--- src/rtl/dac_sample_buffer.sv ---
// dac_sample_buffer
//
// This block sits between the three-band EQ and the I2S transmitter.
// Each EQ sample is scaled by a soft-mute gain g before it is stored.
// g runs from 0 to 256, where 256 is unity. The gain ramps up or down
// by STEP for each accepted sample, so mute and start-up do not pop.
// Scaled samples wait in a DEPTH-entry FIFO. On each TX request the
// head sample is returned as the packed word {8'h00, sample, 8'h00}.
//
// Ports:
//   lmmi_clk_i   system clock
//   reset_n_i    asynchronous active-low reset
//   s_valid_i    one-cycle strobe; s_data_i carries a new sample
//   s_data_i     signed 16-bit EQ sample
//   mute_i       level-sensitive soft-mute request
//   dac_req_i    one-cycle sample request from the I2S TX
//   clr_flags_i  synchronous clear of the sticky flags
//   dac_data_o   packed output word (silence when the FIFO is empty)
//   level_o      FIFO occupancy
//   muted_o      high while the gain FSM is in MUTED
//   overflow_o   sticky: a sample was dropped because the FIFO was full
//   underflow_o  sticky: a request arrived while the FIFO was empty
//
// Gain FSM states:
//   state       | meaning
//   S_MUTED     | g = 0, waiting for mute_i to drop
//   S_RAMP_UP   | g rising by STEP per accepted sample
//   S_UNMUTED   | g = 256 (unity), waiting for mute_i
//   S_RAMP_DOWN | g falling by STEP per accepted sample

module dac_sample_buffer #(
    parameter int DEPTH = 4,
    parameter int STEP  = 8
) (
    input  logic                     lmmi_clk_i,
    input  logic                     reset_n_i,
    input  logic                     s_valid_i,
    input  logic [15:0]              s_data_i,
    input  logic                     mute_i,
    input  logic                     dac_req_i,
    input  logic                     clr_flags_i,
    output logic [31:0]              dac_data_o,
    output logic [$clog2(DEPTH):0]   level_o,
    output logic                     muted_o,
    output logic                     overflow_o,
    output logic                     underflow_o
);

    localparam int         AW     = $clog2(DEPTH);
    localparam logic [9:0] STEP_W = 10'(STEP);
    localparam logic [9:0] UNITY  = 10'd256;
    localparam logic [AW:0] FULL_LVL = (AW+1)'(DEPTH);

    typedef enum logic [1:0] {
        S_MUTED,
        S_RAMP_UP,
        S_UNMUTED,
        S_RAMP_DOWN
    } state_t;

    state_t state_q, state_d;
    logic [8:0] g_q, g_d;

    // Saturating gain steps, computed in 10 bits so g + STEP cannot wrap.
    logic [9:0] g_ext, g_inc, g_up, g_dn;

    assign g_ext = {1'b0, g_q};
    assign g_inc = g_ext + STEP_W;
    assign g_up  = (g_inc >= UNITY) ? UNITY : g_inc;
    assign g_dn  = (g_ext <= STEP_W) ? 10'd0 : (g_ext - STEP_W);

    // Leaving MUTED or UNMUTED applies the first ramp step on that same
    // sample, so a complete ramp takes exactly ceil(256/STEP) samples.
    // A reversal in the middle of a ramp holds g for one sample.
    always_comb begin
        state_d = state_q;
        g_d     = g_q;
        if (s_valid_i) begin
            case (state_q)
                S_MUTED: begin
                    if (!mute_i) begin
                        g_d     = 9'(g_up);
                        state_d = (g_up == UNITY) ? S_UNMUTED : S_RAMP_UP;
                    end
                end
                S_RAMP_UP: begin
                    if (mute_i) begin
                        state_d = S_RAMP_DOWN;
                    end else begin
                        g_d = 9'(g_up);
                        if (g_up == UNITY) state_d = S_UNMUTED;
                    end
                end
                S_UNMUTED: begin
                    if (mute_i) begin
                        g_d     = 9'(g_dn);
                        state_d = (g_dn == 10'd0) ? S_MUTED : S_RAMP_DOWN;
                    end
                end
                S_RAMP_DOWN: begin
                    if (!mute_i) begin
                        state_d = S_RAMP_UP;
                    end else begin
                        g_d = 9'(g_dn);
                        if (g_dn == 10'd0) state_d = S_MUTED;
                    end
                end
                default: begin
                    state_d = S_MUTED;
                    g_d     = 9'd0;
                end
            endcase
        end
    end

    always_ff @(posedge lmmi_clk_i or negedge reset_n_i) begin
        if (!reset_n_i) begin
            state_q <= S_MUTED;
            g_q     <= 9'd0;
            muted_o <= 1'b1;
        end else begin
            state_q <= state_d;
            g_q     <= g_d;
            muted_o <= (state_d == S_MUTED);
        end
    end

    // The product fits in 25 bits because g <= 256. Shifting it right by
    // 8 and keeping 16 bits gives truncation toward minus infinity.
    // The current g_q is used, so each sample sees the gain in effect
    // before that sample's ramp step.
    logic signed [25:0] data_ext, gain_ext, prod;
    logic        [15:0] scaled;

    assign data_ext = 26'($signed(s_data_i));
    assign gain_ext = {17'd0, g_q};
    assign prod     = data_ext * gain_ext;
    assign scaled   = 16'(prod >>> 8);

    logic [15:0]   mem [DEPTH];
    logic [AW-1:0] wr_ptr, rd_ptr;
    logic          full, empty, push, pop;

    assign full  = (level_o == FULL_LVL);
    assign empty = (level_o == '0);
    assign pop   = dac_req_i && !empty;
    // A full FIFO still accepts a sample when a pop happens in the same
    // cycle. An empty FIFO never bypasses: the new sample is only stored.
    assign push  = s_valid_i && (!full || pop);

    always_ff @(posedge lmmi_clk_i) begin
        if (push) mem[wr_ptr] <= scaled;
    end

    always_ff @(posedge lmmi_clk_i or negedge reset_n_i) begin
        if (!reset_n_i) begin
            wr_ptr      <= '0;
            rd_ptr      <= '0;
            level_o     <= '0;
            dac_data_o  <= 32'h0000_0000;
            overflow_o  <= 1'b0;
            underflow_o <= 1'b0;
        end else begin
            if (push) wr_ptr <= wr_ptr + 1'b1;
            if (pop)  rd_ptr <= rd_ptr + 1'b1;

            case ({push, pop})
                2'b10:   level_o <= level_o + 1'b1;
                2'b01:   level_o <= level_o - 1'b1;
                default: level_o <= level_o;
            endcase

            if (dac_req_i) begin
                dac_data_o <= empty ? 32'h0000_0000 : {8'h00, mem[rd_ptr], 8'h00};
            end

            // A new error in the same cycle as clr_flags_i keeps its flag set.
            if (s_valid_i && full && !dac_req_i) overflow_o <= 1'b1;
            else if (clr_flags_i)                overflow_o <= 1'b0;

            if (dac_req_i && empty)  underflow_o <= 1'b1;
            else if (clr_flags_i)    underflow_o <= 1'b0;
        end
    end

endmodule

--- config.mk ---
export PLATFORM = asap7
export DESIGN_NAME = dac_sample_buffer
export DESIGN_NICKNAME = d
export VERILOG_FILES = /design/src/rtl/dac_sample_buffer.sv
export SDC_FILE = /design/constraint.sdc
export NUM_CORES = 1
export LEC_CHECK = 0
export BUFFER_PORTS_ARGS = -buffer_cell BUFx2_ASAP7_75t_R
export CAP_MARGIN = 30
export CORE_MARGIN = 1.2
export CORE_UTILIZATION = 56
export CORNER = TC
export CTS_BUF_LIST = BUFx16f_ASAP7_75t_R
export DETAILED_ROUTE_END_ITERATION = 16
export GPL_ROUTABILITY_DRIVEN = 0
export PLACE_DENSITY = 0.74
export REMOVE_ABC_BUFFERS = 1
export SYNTH_ARGS = -nofsm -noshare
export SYNTH_HDL_FRONTEND = slang
export SYNTH_SLANG_ARGS = --single-unit
export TNS_END_PERCENT = 20
--- constraint.sdc ---
# times in ps, capacitances in fF
create_clock -name lmmi_clk_i -period 2190 [get_ports lmmi_clk_i]
set_clock_uncertainty 5 [all_clocks]
set_input_delay 0 -clock lmmi_clk_i [delete_from_list [all_inputs] [get_ports lmmi_clk_i]]
set_output_delay 0 -clock lmmi_clk_i [all_outputs]
set_load 2 [all_outputs]
==> results.sh, run 1 <==
export IMPL_status="complete, no violations"
export IMPL_vias=9845
export IMPL_syn_area_um2=149
export IMPL_crit_path_end_kind="register"
export IMPL_clock_sinks=101
export IMPL_clk_pin_slew_ps=15
export IMPL_cp_max_fo=20
export IMPL_die_height_um=18.7
export IMPL_min_path_type="in -> async"
export IMPL_cts_setup_buffers=0
export IMPL_clk_latency_ps=51
export IMPL_post_cts_resize_count=0
export IMPL_die_area_um2=350
export IMPL_fin_util_pct=60.6
export IMPL_ant_nets=0
export IMPL_design_area_um2=157
export IMPL_cts_tree="done"
export IMPL_max_clock_path_buffers=2
export IMPL_dp_hpwl_um=2090
export IMPL_slew_viol_final=0
export IMPL_drtIter0Drc=156
export IMPL_layout_commonest_cell="INVx1"
export IMPL_drc=0
export IMPL_grt_max_degree=51
export IMPL_crit_chain="INVx1 -> AND2x2 -> FAx1 -> INVx1 -> FAx1 -> INVx1 -> FAx1 -> INVx1 -> FAx1 -> INVx1 -> FAx1 -> XOR2x2 -> NAND2x1 -> OA21x2 -> OA21x2 -> MAJx2 -> MAJx2 -> AO32x1 -> OR3x1 -> AOI211x1 -> AO21x2"
export IMPL_drive_gt1_share_pct=36.4
export IMPL_ys_dominant_reg_cell="DFFHQNx1"
export IMPL_drt_vias_per_instance=6.93
export IMPL_max_freq_mhz=1030
export IMPL_cp_arrival_ps=1001
export IMPL_maxCapViolations=0
export IMPL_tightest_slew_ps=211
export IMPL_routed_wl_um=2720
export IMPL_grt_first_pass_wirelength_um=4500
export IMPL_cp_slowest_cell="FAx1"
export IMPL_ctsHoldBuffers=10
export IMPL_grt_pass1_vias=9274
export IMPL_final_hold_violation_count=0
export IMPL_seq_area_frac_synth_pct=21.9
export IMPL_setup_viol=0
export IMPL_port_buffers=43
export IMPL_htreeDepth=3
export IMPL_core_area_um2=259
export IMPL_track_usage_pct=9.72
export IMPL_route_detailed_wl_per_inst_um=1.92
export IMPL_nFillCells=1406
export IMPL_area_growth_pct=5.25
export IMPL_finalCritPeriodShare_pct=44.3
export IMPL_global_route_overflow_total=0
export IMPL_tns_ps=0
export IMPL_final_net_count=1424
export IMPL_synth_cell_type_count=49
export IMPL_min_period_ps=969
export IMPL_cp_required_ps=2222
export IMPL_cts_buffers=9
export IMPL_rsz0062_at_grt="false"
export IMPL_layout_common_cells="INVx1, AND2x2, FAx1"
export IMPL_r2r_start="g_q[4]$_DFFE_PN0P_"
export IMPL_syn_avg_cell_area_um2=0.118
export IMPL_row_count=59
export IMPL_crit_type="reg -> reg"
export IMPL_start_kind="register"
export IMPL_syn_inst=1261
export IMPL_ctsRootBufferMaster="BUFx16f"
export IMPL_yosysWarnings=1
export IMPL_insertedDiodeCount=0
export IMPL_relSlewSlack_pct=33.9
export IMPL_dpl_cell_area_um2=152
export IMPL_die_w_um=18.7
export IMPL_start_util_pct=57.5
export IMPL_max_stage_delay_ps=137
export IMPL_io_pins=60
export IMPL_synth_seq_cells=101
export IMPL_critical_path_startpoint="g_q[4]$_DFFE_PN0P_"
export IMPL_dr_pass1_iters=4
export IMPL_async_reset_ff_share_pct=36.6
==> final cells by class <==
cell class	count	area (um^2)	share of cell area (%)
multi-input cells	824	98.9	63.0
flip-flops and latches	101	32.7	20.8
clock buffers	10	3.21	2.05
clock inverters	6	1.05	0.669
repair buffers	55	4.04	2.58
inverters	254	11.2	7.15
well taps	118	3.44	2.19
tie cells	53	2.32	1.48
==> stage by stage <==
step	worst slack [ps]	instances	hold slack (ps)
floorplan	1294	1232	-31.7
global placement	1240	1395	10.5
detailed placement	1223	1395	10.5
CTS	1225	1421	2.13
global route	1181	1421	5.20
finish	1221	1421	2.13
==> logic make-up (layout without fill, tap and decap cells) <==
group           after synthesis  after routing  synth area share, %
simple gates                371            371                 22.5
buf+inv                     334            325                 11.6
compound gates              244            244                 18.8
fa+ha+maj                   134            134                 16.9
flops                       101            101                 21.9
xor+xnor                     75             75                 8.12
other cells                   2             53               0.0587
==> per-layer routing <==
metal,wire (um),vias to the layer above,global-route usage (%)
M7,0,-,0
M6,0,0,0
M5,52,0,1.82
M4,231,48,1.78
M3,1430,461,20.9
M2,1000,5607,22.6
M1,-,3729,-
==> worst max-delay path, delay by kind of cell, from the launching register on <==
family	cells	cell delay, ps
fa+ha+maj	7	368
simple gates	3	100
buf+inv	5	159
xor+xnor	1	72
compound gates	5	151
flops	1	94
==> worst paths after layout <==
path / endpoint / slack, ps / cells after the start
hold reg to reg: dac_data_o[17]$_DFFE_PN0P_ / 51 / 1
max in group asynchronous: muted_o$_DFF_PN1_ / 2100 / 4
min in group lmmi_clk_i: overflow_o$_DFFE_PN0P_ / 4 / 5
setup / recovery: mem[2][14]$_DFFE_PP_ / 1221 / 21
setup reg to reg: mem[2][14]$_DFFE_PP_ / 1221 / 21
hold / removal: dac_data_o[20]$_DFFE_PN0P_ / 2 / 4
==> registers in the layout, indices dropped and copies added (netlist names) <==
signal,cells
mem,64
state_q,2
underflow_o,1
rd_ptr,2
dac_data_o,16
level_o,3
overflow_o,1
g_q,9
wr_ptr,2
muted_o,1
==> synthesized netlist by cell type, types with 24 or more instances <==
cell type,n,share of area (%)
INVx1,250,7.3
AO21x1,70,4.1
FAx1,104,14
XNOR2x2,46,5.0
MAJx2,29,2.6
AND2x2,155,9.1
NAND2x1,81,4.8
NOR2x1,36,2.1
AND3x1,35,2.1
OA21x2,70,4.8
XOR2x2,24,2.6
DFFASRHQNx1,37,9.4
BUFx2,75,3.7
OA211x2,32,2.5
DFFHQNx1,64,13
Power of run 1 is not shown: default switching activity piles up to over one toggle a cycle in this logic, so the estimate is an artifact.
==> run 2: changes to the inputs <==
Settings changed: ABC_AREA set to 1, PLACE_DENSITY 0.74 to 0.77.
Clock period 2190 ps to 880 ps, I/O delays scaled along.
==> run 2 against run 1 <==
  * The flow now finishes with violations (hold timing)
  * Register-to-register slack got worse by 1100 ps
  * Cell area is 2.0% lower
  * Cell count increased by 2.8%
  * Via count fell by 4.3%
  * Utilization up 1.0 points
  * Global-route usage is 0.64 points lower
  * Synthesized area down 3.6%
  * Highest routed layer unchanged
  * Count of clock-buffer cells in the layout fell by 1
  * Non-clock buffer count grew 15
  * Critical path type unchanged
  * Largest cell class unchanged
==> results.sh, run 2 <==
export IMPL_yosysWarnings=1
export IMPL_core_area_um2=249
export IMPL_area_growth_pct=7.04
export IMPL_ctsRootBufferMaster="BUFx16f"
export IMPL_hold_path_startpoint="s_valid_i"
export IMPL_crit_chain="BUFx3 -> NOR2x1 -> FAx1 -> INVx1 -> FAx1 -> INVx1 -> FAx1 -> INVx1 -> FAx1 -> INVx1 -> FAx1 -> XOR2x2 -> AO21x1 -> AO21x1 -> AO21x1 -> AO21x1 -> AOI21x1 -> XOR2x2 -> AOI21x1"
export IMPL_post_cts_resize_count=0
export IMPL_drt_vias_per_instance=6.45
export IMPL_dpl_cell_area_um2=149
export IMPL_min_path_type="in -> reg"
export IMPL_top_regs="mem (64), dac_data_o (16), g_q (9)"
export IMPL_drive_gt1_share_pct=19.1
export IMPL_layout_common_cells="INVx1, NOR2x1, FAx1"
export IMPL_synthAdderAreaFrac_pct=14.9
export IMPL_synth_most_common_cell="INVx1"
export IMPL_cp_slowest_cell="DFFASRHQNx1"
export IMPL_layout_commonest_cell="INVx1"
export IMPL_synth_top_area_cell="FAx1"
export IMPL_max_stage_delay_ps=116
export IMPL_clk_pin_slew_ps=18
export IMPL_row_count=58
export IMPL_clk_latency_ps=53
export IMPL_async_reset_ff_share_pct=36.6
export IMPL_synth_cell_type_count=40
export IMPL_cp_required_ps=908
export IMPL_largest_reg_flops=64
export IMPL_design_area_um2=154
export IMPL_track_usage_pct=9.08
export IMPL_cp_num_buf_inv=5
export IMPL_syn_area_um2=144
export IMPL_max_freq_mhz=1310
export IMPL_tightest_slew_ps=177
export IMPL_drtIter0Drc=203
export IMPL_synth_seq_cells=101
export IMPL_htreeDepth=3
export IMPL_crit_type="reg -> reg"
export IMPL_drc=0
export IMPL_highest_layer="M5"
export IMPL_maxCapViolations=0
export IMPL_grt_max_degree=38
export IMPL_synth_area_leaders="FAx1, NOR2x1, DFFHQNx1, DFFASRHQNx1, INVx1"
export IMPL_die_w_um=18.4
export IMPL_synth_compound_area_share_pct=16.5
export IMPL_syn_avg_cell_area_um2=0.113
export IMPL_wl_m3_um=1300
export IMPL_crit_path_end_kind="register"
export IMPL_worst_path_stages=19
export IMPL_synth_top_area_share_pct=14.8
export IMPL_global_route_overflow_total=0
export IMPL_rsz0062_at_grt="false"
export IMPL_yosys_top_cells_count="INVx1, NOR2x1, FAx1"
export IMPL_grt_first_pass_wirelength_um=4180
export IMPL_seq_area_frac_synth_pct=22.8
export IMPL_critical_path_startpoint="g_q[6]$_DFFE_PN0P_"
export IMPL_io_pins=60
export IMPL_hold_end="state_q[1]$_DFF_PN0_"
export IMPL_relSlewSlack_pct=44.6
export IMPL_r2r_slack_ps=119
export IMPL_path_common_cell="FAx1"
export IMPL_r2r_start="g_q[6]$_DFFE_PN0P_"
export IMPL_violations="hold timing"
export IMPL_tns_ps=0
export IMPL_die_height_um=18.4
export IMPL_port_buffers=43
export IMPL_min_period_ps=761
export IMPL_syn_inst=1270
export IMPL_dr_wl_m4_um=203
export IMPL_status="finished with violations"
export IMPL_route_detailed_wl_per_inst_um=1.68
export IMPL_clock_sinks=101
export IMPL_cts_buffers=9
export IMPL_synth_simple_area_share_pct=23.9
export IMPL_ys_dominant_reg_cell="DFFHQNx1"
export IMPL_cp_max_fo=13
export IMPL_m2_length_um=911
export IMPL_insertedDiodeCount=0
export IMPL_cp_arrival_ps=789
export IMPL_dr_pass1_iters=4
export IMPL_finalCritPeriodShare_pct=86.4
export IMPL_routed_wl_um=2460
export IMPL_min_delay_path_depth=4
export IMPL_synth_comb_area_leader="simple AND/OR/NAND/NOR gates"
export IMPL_r2r_end="mem[2][12]$_DFFE_PP_"
export IMPL_crit_family="adder cells"
export IMPL_die_area_um2=339
export IMPL_nFillCells=1406
export IMPL_cts_tree="done"
export IMPL_fin_hold_ws_ps=-0.260
export IMPL_top_register="mem"
export IMPL_vias=9423
export IMPL_slew_viol_final=0
export IMPL_final_net_count=1466
export IMPL_r2r_cells=19
export IMPL_start_kind="register"
export IMPL_ant_nets=0
export IMPL_max_clock_path_buffers=2
export IMPL_setup_viol=0
export IMPL_dp_hpwl_um=1920
export IMPL_start_util_pct=57.6
export IMPL_grt_pass1_vias=9120
export IMPL_final_hold_violation_count=1
export IMPL_yosys_area_share_xor_xnor_pct=8.97
run 2: changes by cell type after synthesis, sizes merged, moves of 29 or more:
| cell | before | now |
|---|---|---|
| AND2 | 155 | 36 |
| AOI21 | 7 | 57 |
| INV | 254 | 308 |
| MAJ | 30 | 1 |
| NOR2 | 36 | 234 |
| XNOR2 | 50 | 11 |
| XOR2 | 25 | 69 |
run 2: worst max-delay path by stage:
stage,to
2_1_floorplan,mem[2][7]$_DFFE_PP_
3_3_place_gp,mem[3][7]$_DFFE_PP_
3_5_place_dp,mem[1][7]$_DFFE_PP_
4_1_cts,mem[2][7]$_DFFE_PP_
5_1_grt,mem[2][7]$_DFFE_PP_
6_report,mem[2][12]$_DFFE_PP_
run 2: timing repair:
| item | CTS | global route |
|---|---|---|
| hold buffers | 11 | 0 |
| setup buffers | 0 | 0 |
| endpoints found under the hold margin | 43 | 0 |
run 2: worst reg2reg max path: stages, from the launching register on:
cell and delay, ps:
DFFASRHQNx1 116, BUFx3 51, NOR2x1 21, FAx1 46
INVx1 21, FAx1 44, INVx1 20, FAx1 43
INVx1 20, FAx1 45, INVx1 20, FAx1 69
XOR2x2 47, AO21x1 27, AO21x1 28, AO21x1 25
AO21x1 24, AOI21x1 16, XOR2x2 38, AOI21x1 16
run 2: per-stage QoR:
step / hold WS, ps / worst slack (ps) / std cells / utilization, %
floorplan: -31.7 / 128 / 1259 / -
global placement: 22.2 / 129 / 1434 / 59.6
detailed placement: 22.3 / 116 / 1434 / 59.6
CTS: 0.827 / 121 / 1461 / 61.6
global route: 0.374 / 81.9 / 1461 / 61.6
finish: -0.260 / 119 / 1461 / 61.6
run 2: layout make-up:
type	instances	area [um^2]	share of cell area, %
tie	53	2.32	1.51
timing repair buffer	70	5.34	3.47
sequential	101	32.7	21.3
clock buffer	9	2.89	1.88
clock inverter	7	1.20	0.778
multi-input combinational	797	92.2	60.0
inverter	308	13.7	8.90
tap	116	3.38	2.20
run 2: logic make-up (layout without fill, tap and decap cells):
kind of cell               count (synthesis)  after routing
and+or+nand+nor                          389            389
buffers and inverters                    370            394
AOI/OAI and AO/OA                        223            223
adders and majority gates                105            105
DFF                                      101            101
xor gates and xnor gates                  80             80
other                                      2             53
run 2: layer usage:
layer | GRT usage (%) | up-vias
M1 | - | 3654
M2 | 21.1 | 5285
M3 | 19.7 | 440
M4 | 1.82 | 44
M5 | 1.40 | 0
M6 | 0 | 0
M7 | 0 | -
Power of run 2 is left out for the same reason.
==> run 3: changes to the inputs <==
Settings changed: ABC_AREA 1 to 0, CTS_CLUSTER_SIZE set to 24, MAX_ROUTING_LAYER set to M5.
==> run 3 against run 2 <==
  * The run now ends clean
  * Hold slack better by 1.4 ps
  * Global-route usage is 3.5 points higher
  * Non-clock buffer count is 6 higher
  * Critical path type unchanged
==> results.sh, run 3 (same netlist as run 1, synthesis figures left out) <==
export IMPL_status="complete, no violations"
export IMPL_wl_m3_um=1420
export IMPL_crit_family="adder cells"
export IMPL_top_register="mem"
export IMPL_grt_first_pass_wirelength_um=4500
export IMPL_die_w_um=18.7
export IMPL_relSlewSlack_pct=32.3
export IMPL_finalCritPeriodShare_pct=96.7
export IMPL_rsz0062_at_grt="false"
export IMPL_port_buffers=43
export IMPL_largest_reg_flops=64
export IMPL_cp_num_buf_inv=6
export IMPL_m2_length_um=1020
export IMPL_crit_path_end_kind="register"
export IMPL_clk_pin_slew_ps=15
export IMPL_post_cts_resize_count=0
export IMPL_drive_gt1_share_pct=37.4
export IMPL_dr_pass1_iters=4
export IMPL_core_area_um2=259
export IMPL_dr_wl_m4_um=225
export IMPL_grt_max_degree=51
export IMPL_start_util_pct=57.5
export IMPL_clk_latency_ps=52
export IMPL_drtIter0Drc=242
export IMPL_top_regs="mem (64), dac_data_o (16), g_q (9)"
export IMPL_insertedDiodeCount=0
export IMPL_start_kind="register"
export IMPL_crit_type="reg -> reg"
export IMPL_fin_hold_ws_ps=1.13
export IMPL_cp_max_fo=11
export IMPL_vias=9914
export IMPL_cts_tree="done"
export IMPL_r2r_cells=21
export IMPL_clock_sinks=101
export IMPL_drc=0
export IMPL_row_count=59
export IMPL_area_growth_pct=6.33
export IMPL_slew_viol_final=0
export IMPL_tightest_slew_ps=217
export IMPL_layout_commonest_cell="INVx1"
export IMPL_min_period_ps=851
export IMPL_nFillCells=1403
export IMPL_htreeDepth=3
export IMPL_final_hold_violation_count=0
export IMPL_cp_arrival_ps=882
export IMPL_die_height_um=18.7
export IMPL_crit_chain="INVx3 -> BUFx3 -> MAJx2 -> NAND2x1 -> INVx1 -> FAx1 -> INVx1 -> FAx1 -> INVx1 -> FAx1 -> INVx1 -> FAx1 -> XOR2x2 -> NAND2x1 -> OA21x2 -> MAJx2 -> MAJx2 -> AO32x1 -> OR3x1 -> AOI211x1 -> AO21x2"
export IMPL_routed_wl_um=2700
export IMPL_layout_common_cells="INVx1, AND2x2, FAx1"
export IMPL_maxCapViolations=0
export IMPL_worst_path_stages=21
export IMPL_cp_required_ps=911
export IMPL_ant_nets=0
export IMPL_fin_util_pct=61.2
export IMPL_dp_hpwl_um=2120
export IMPL_max_freq_mhz=1180
export IMPL_route_detailed_wl_per_inst_um=1.87
export IMPL_cp_slowest_cell="DFFASRHQNx1"
export IMPL_drt_vias_per_instance=6.88
export IMPL_min_path_type="in -> async"
export IMPL_io_pins=60
export IMPL_max_clock_path_buffers=2
export IMPL_global_route_overflow_total=0
export IMPL_final_net_count=1445
export IMPL_setup_viol=0
export IMPL_track_usage_pct=12.6
export IMPL_die_area_um2=350
export IMPL_max_stage_delay_ps=92
export IMPL_ctsRootBufferMaster="BUFx16f"
export IMPL_grt_pass1_vias=9429
export IMPL_cts_buffers=9
==> run 3: final timing paths <==
check / from / to / slack (ps)
setup / recovery: g_q[2]$_DFFE_PN0P_ / mem[0][14]$_DFFE_PP_ / 29
setup reg to reg: g_q[2]$_DFFE_PN0P_ / mem[0][14]$_DFFE_PP_ / 29
hold / removal: reset_n_i / dac_data_o[20]$_DFFE_PN0P_ / 1
min in group lmmi_clk_i: clr_flags_i / underflow_o$_DFFE_PN0P_ / 3
max in group asynchronous: reset_n_i / muted_o$_DFF_PN1_ / 790
hold reg to reg: dac_data_o[8]$_DFFE_PN0P_ / dac_data_o[8]$_DFFE_PN0P_ / 51
==> run 3: layout make-up <==
type | instances | area [um^2] | area share, %
clock buffer | 9 | 2.89 | 1.82
clock inverter | 7 | 1.14 | 0.718
inverter | 254 | 11.2 | 7.08
multi-input combinational | 824 | 98.9 | 62.4
sequential | 101 | 32.7 | 20.6
tap | 118 | 3.44 | 2.17
tie | 53 | 2.32 | 1.46
timing repair buffer | 76 | 5.88 | 3.71
==> run 3: repair_timing <==
item | CTS | global route
hold buffers | 10 | 0
endpoints found under the setup margin | 0 | 13
endpoints found under the hold margin | 58 | 0
setup buffers | 0 | 5
==> run 3: worst reg2reg max path: stages (launching register included) <==
cell and delay (ps):
DFFASRHQNx1 92, INVx3 29, BUFx3 39, MAJx2 36, NAND2x1 20, INVx1 37, FAx1 52, INVx1 21
FAx1 42, INVx1 17, FAx1 39, INVx1 19, FAx1 89, XOR2x2 62, NAND2x1 23, OA21x2 32
MAJx2 28, MAJx2 34, AO32x1 33, OR3x1 31, AOI211x1 27, AO21x2 29
==> run 3: per-layer routing <==
| metal | vias to the layer above | part of all wire, % | track usage, % |
|---|---|---|---|
| M1 | 3770 | - | - |
| M2 | 5630 | 38 | 23.1 |
| M3 | 467 | 53 | 20.8 |
| M4 | 47 | 8.3 | 1.48 |
| M5 | 0 | 1.5 | 1.32 |
| M6 | 0 | 0 | - |
| M7 | - | 0 | - |
==> run 3: per-stage QoR <==
step	instances	setup TNS, ps	instance area [um^2]	setup WS (ps)
2_1_floorplan	1232	-59.4	145	-15.6
3_3_place_gp	1411	0	153	33.1
3_5_place_dp	1411	0	153	13.4
4_1_cts	1437	0	158	17.4
5_1_grt	1442	0	158	0.943
6_report	1442	0	158	29.4
Power of run 3 is left out for the same reason.
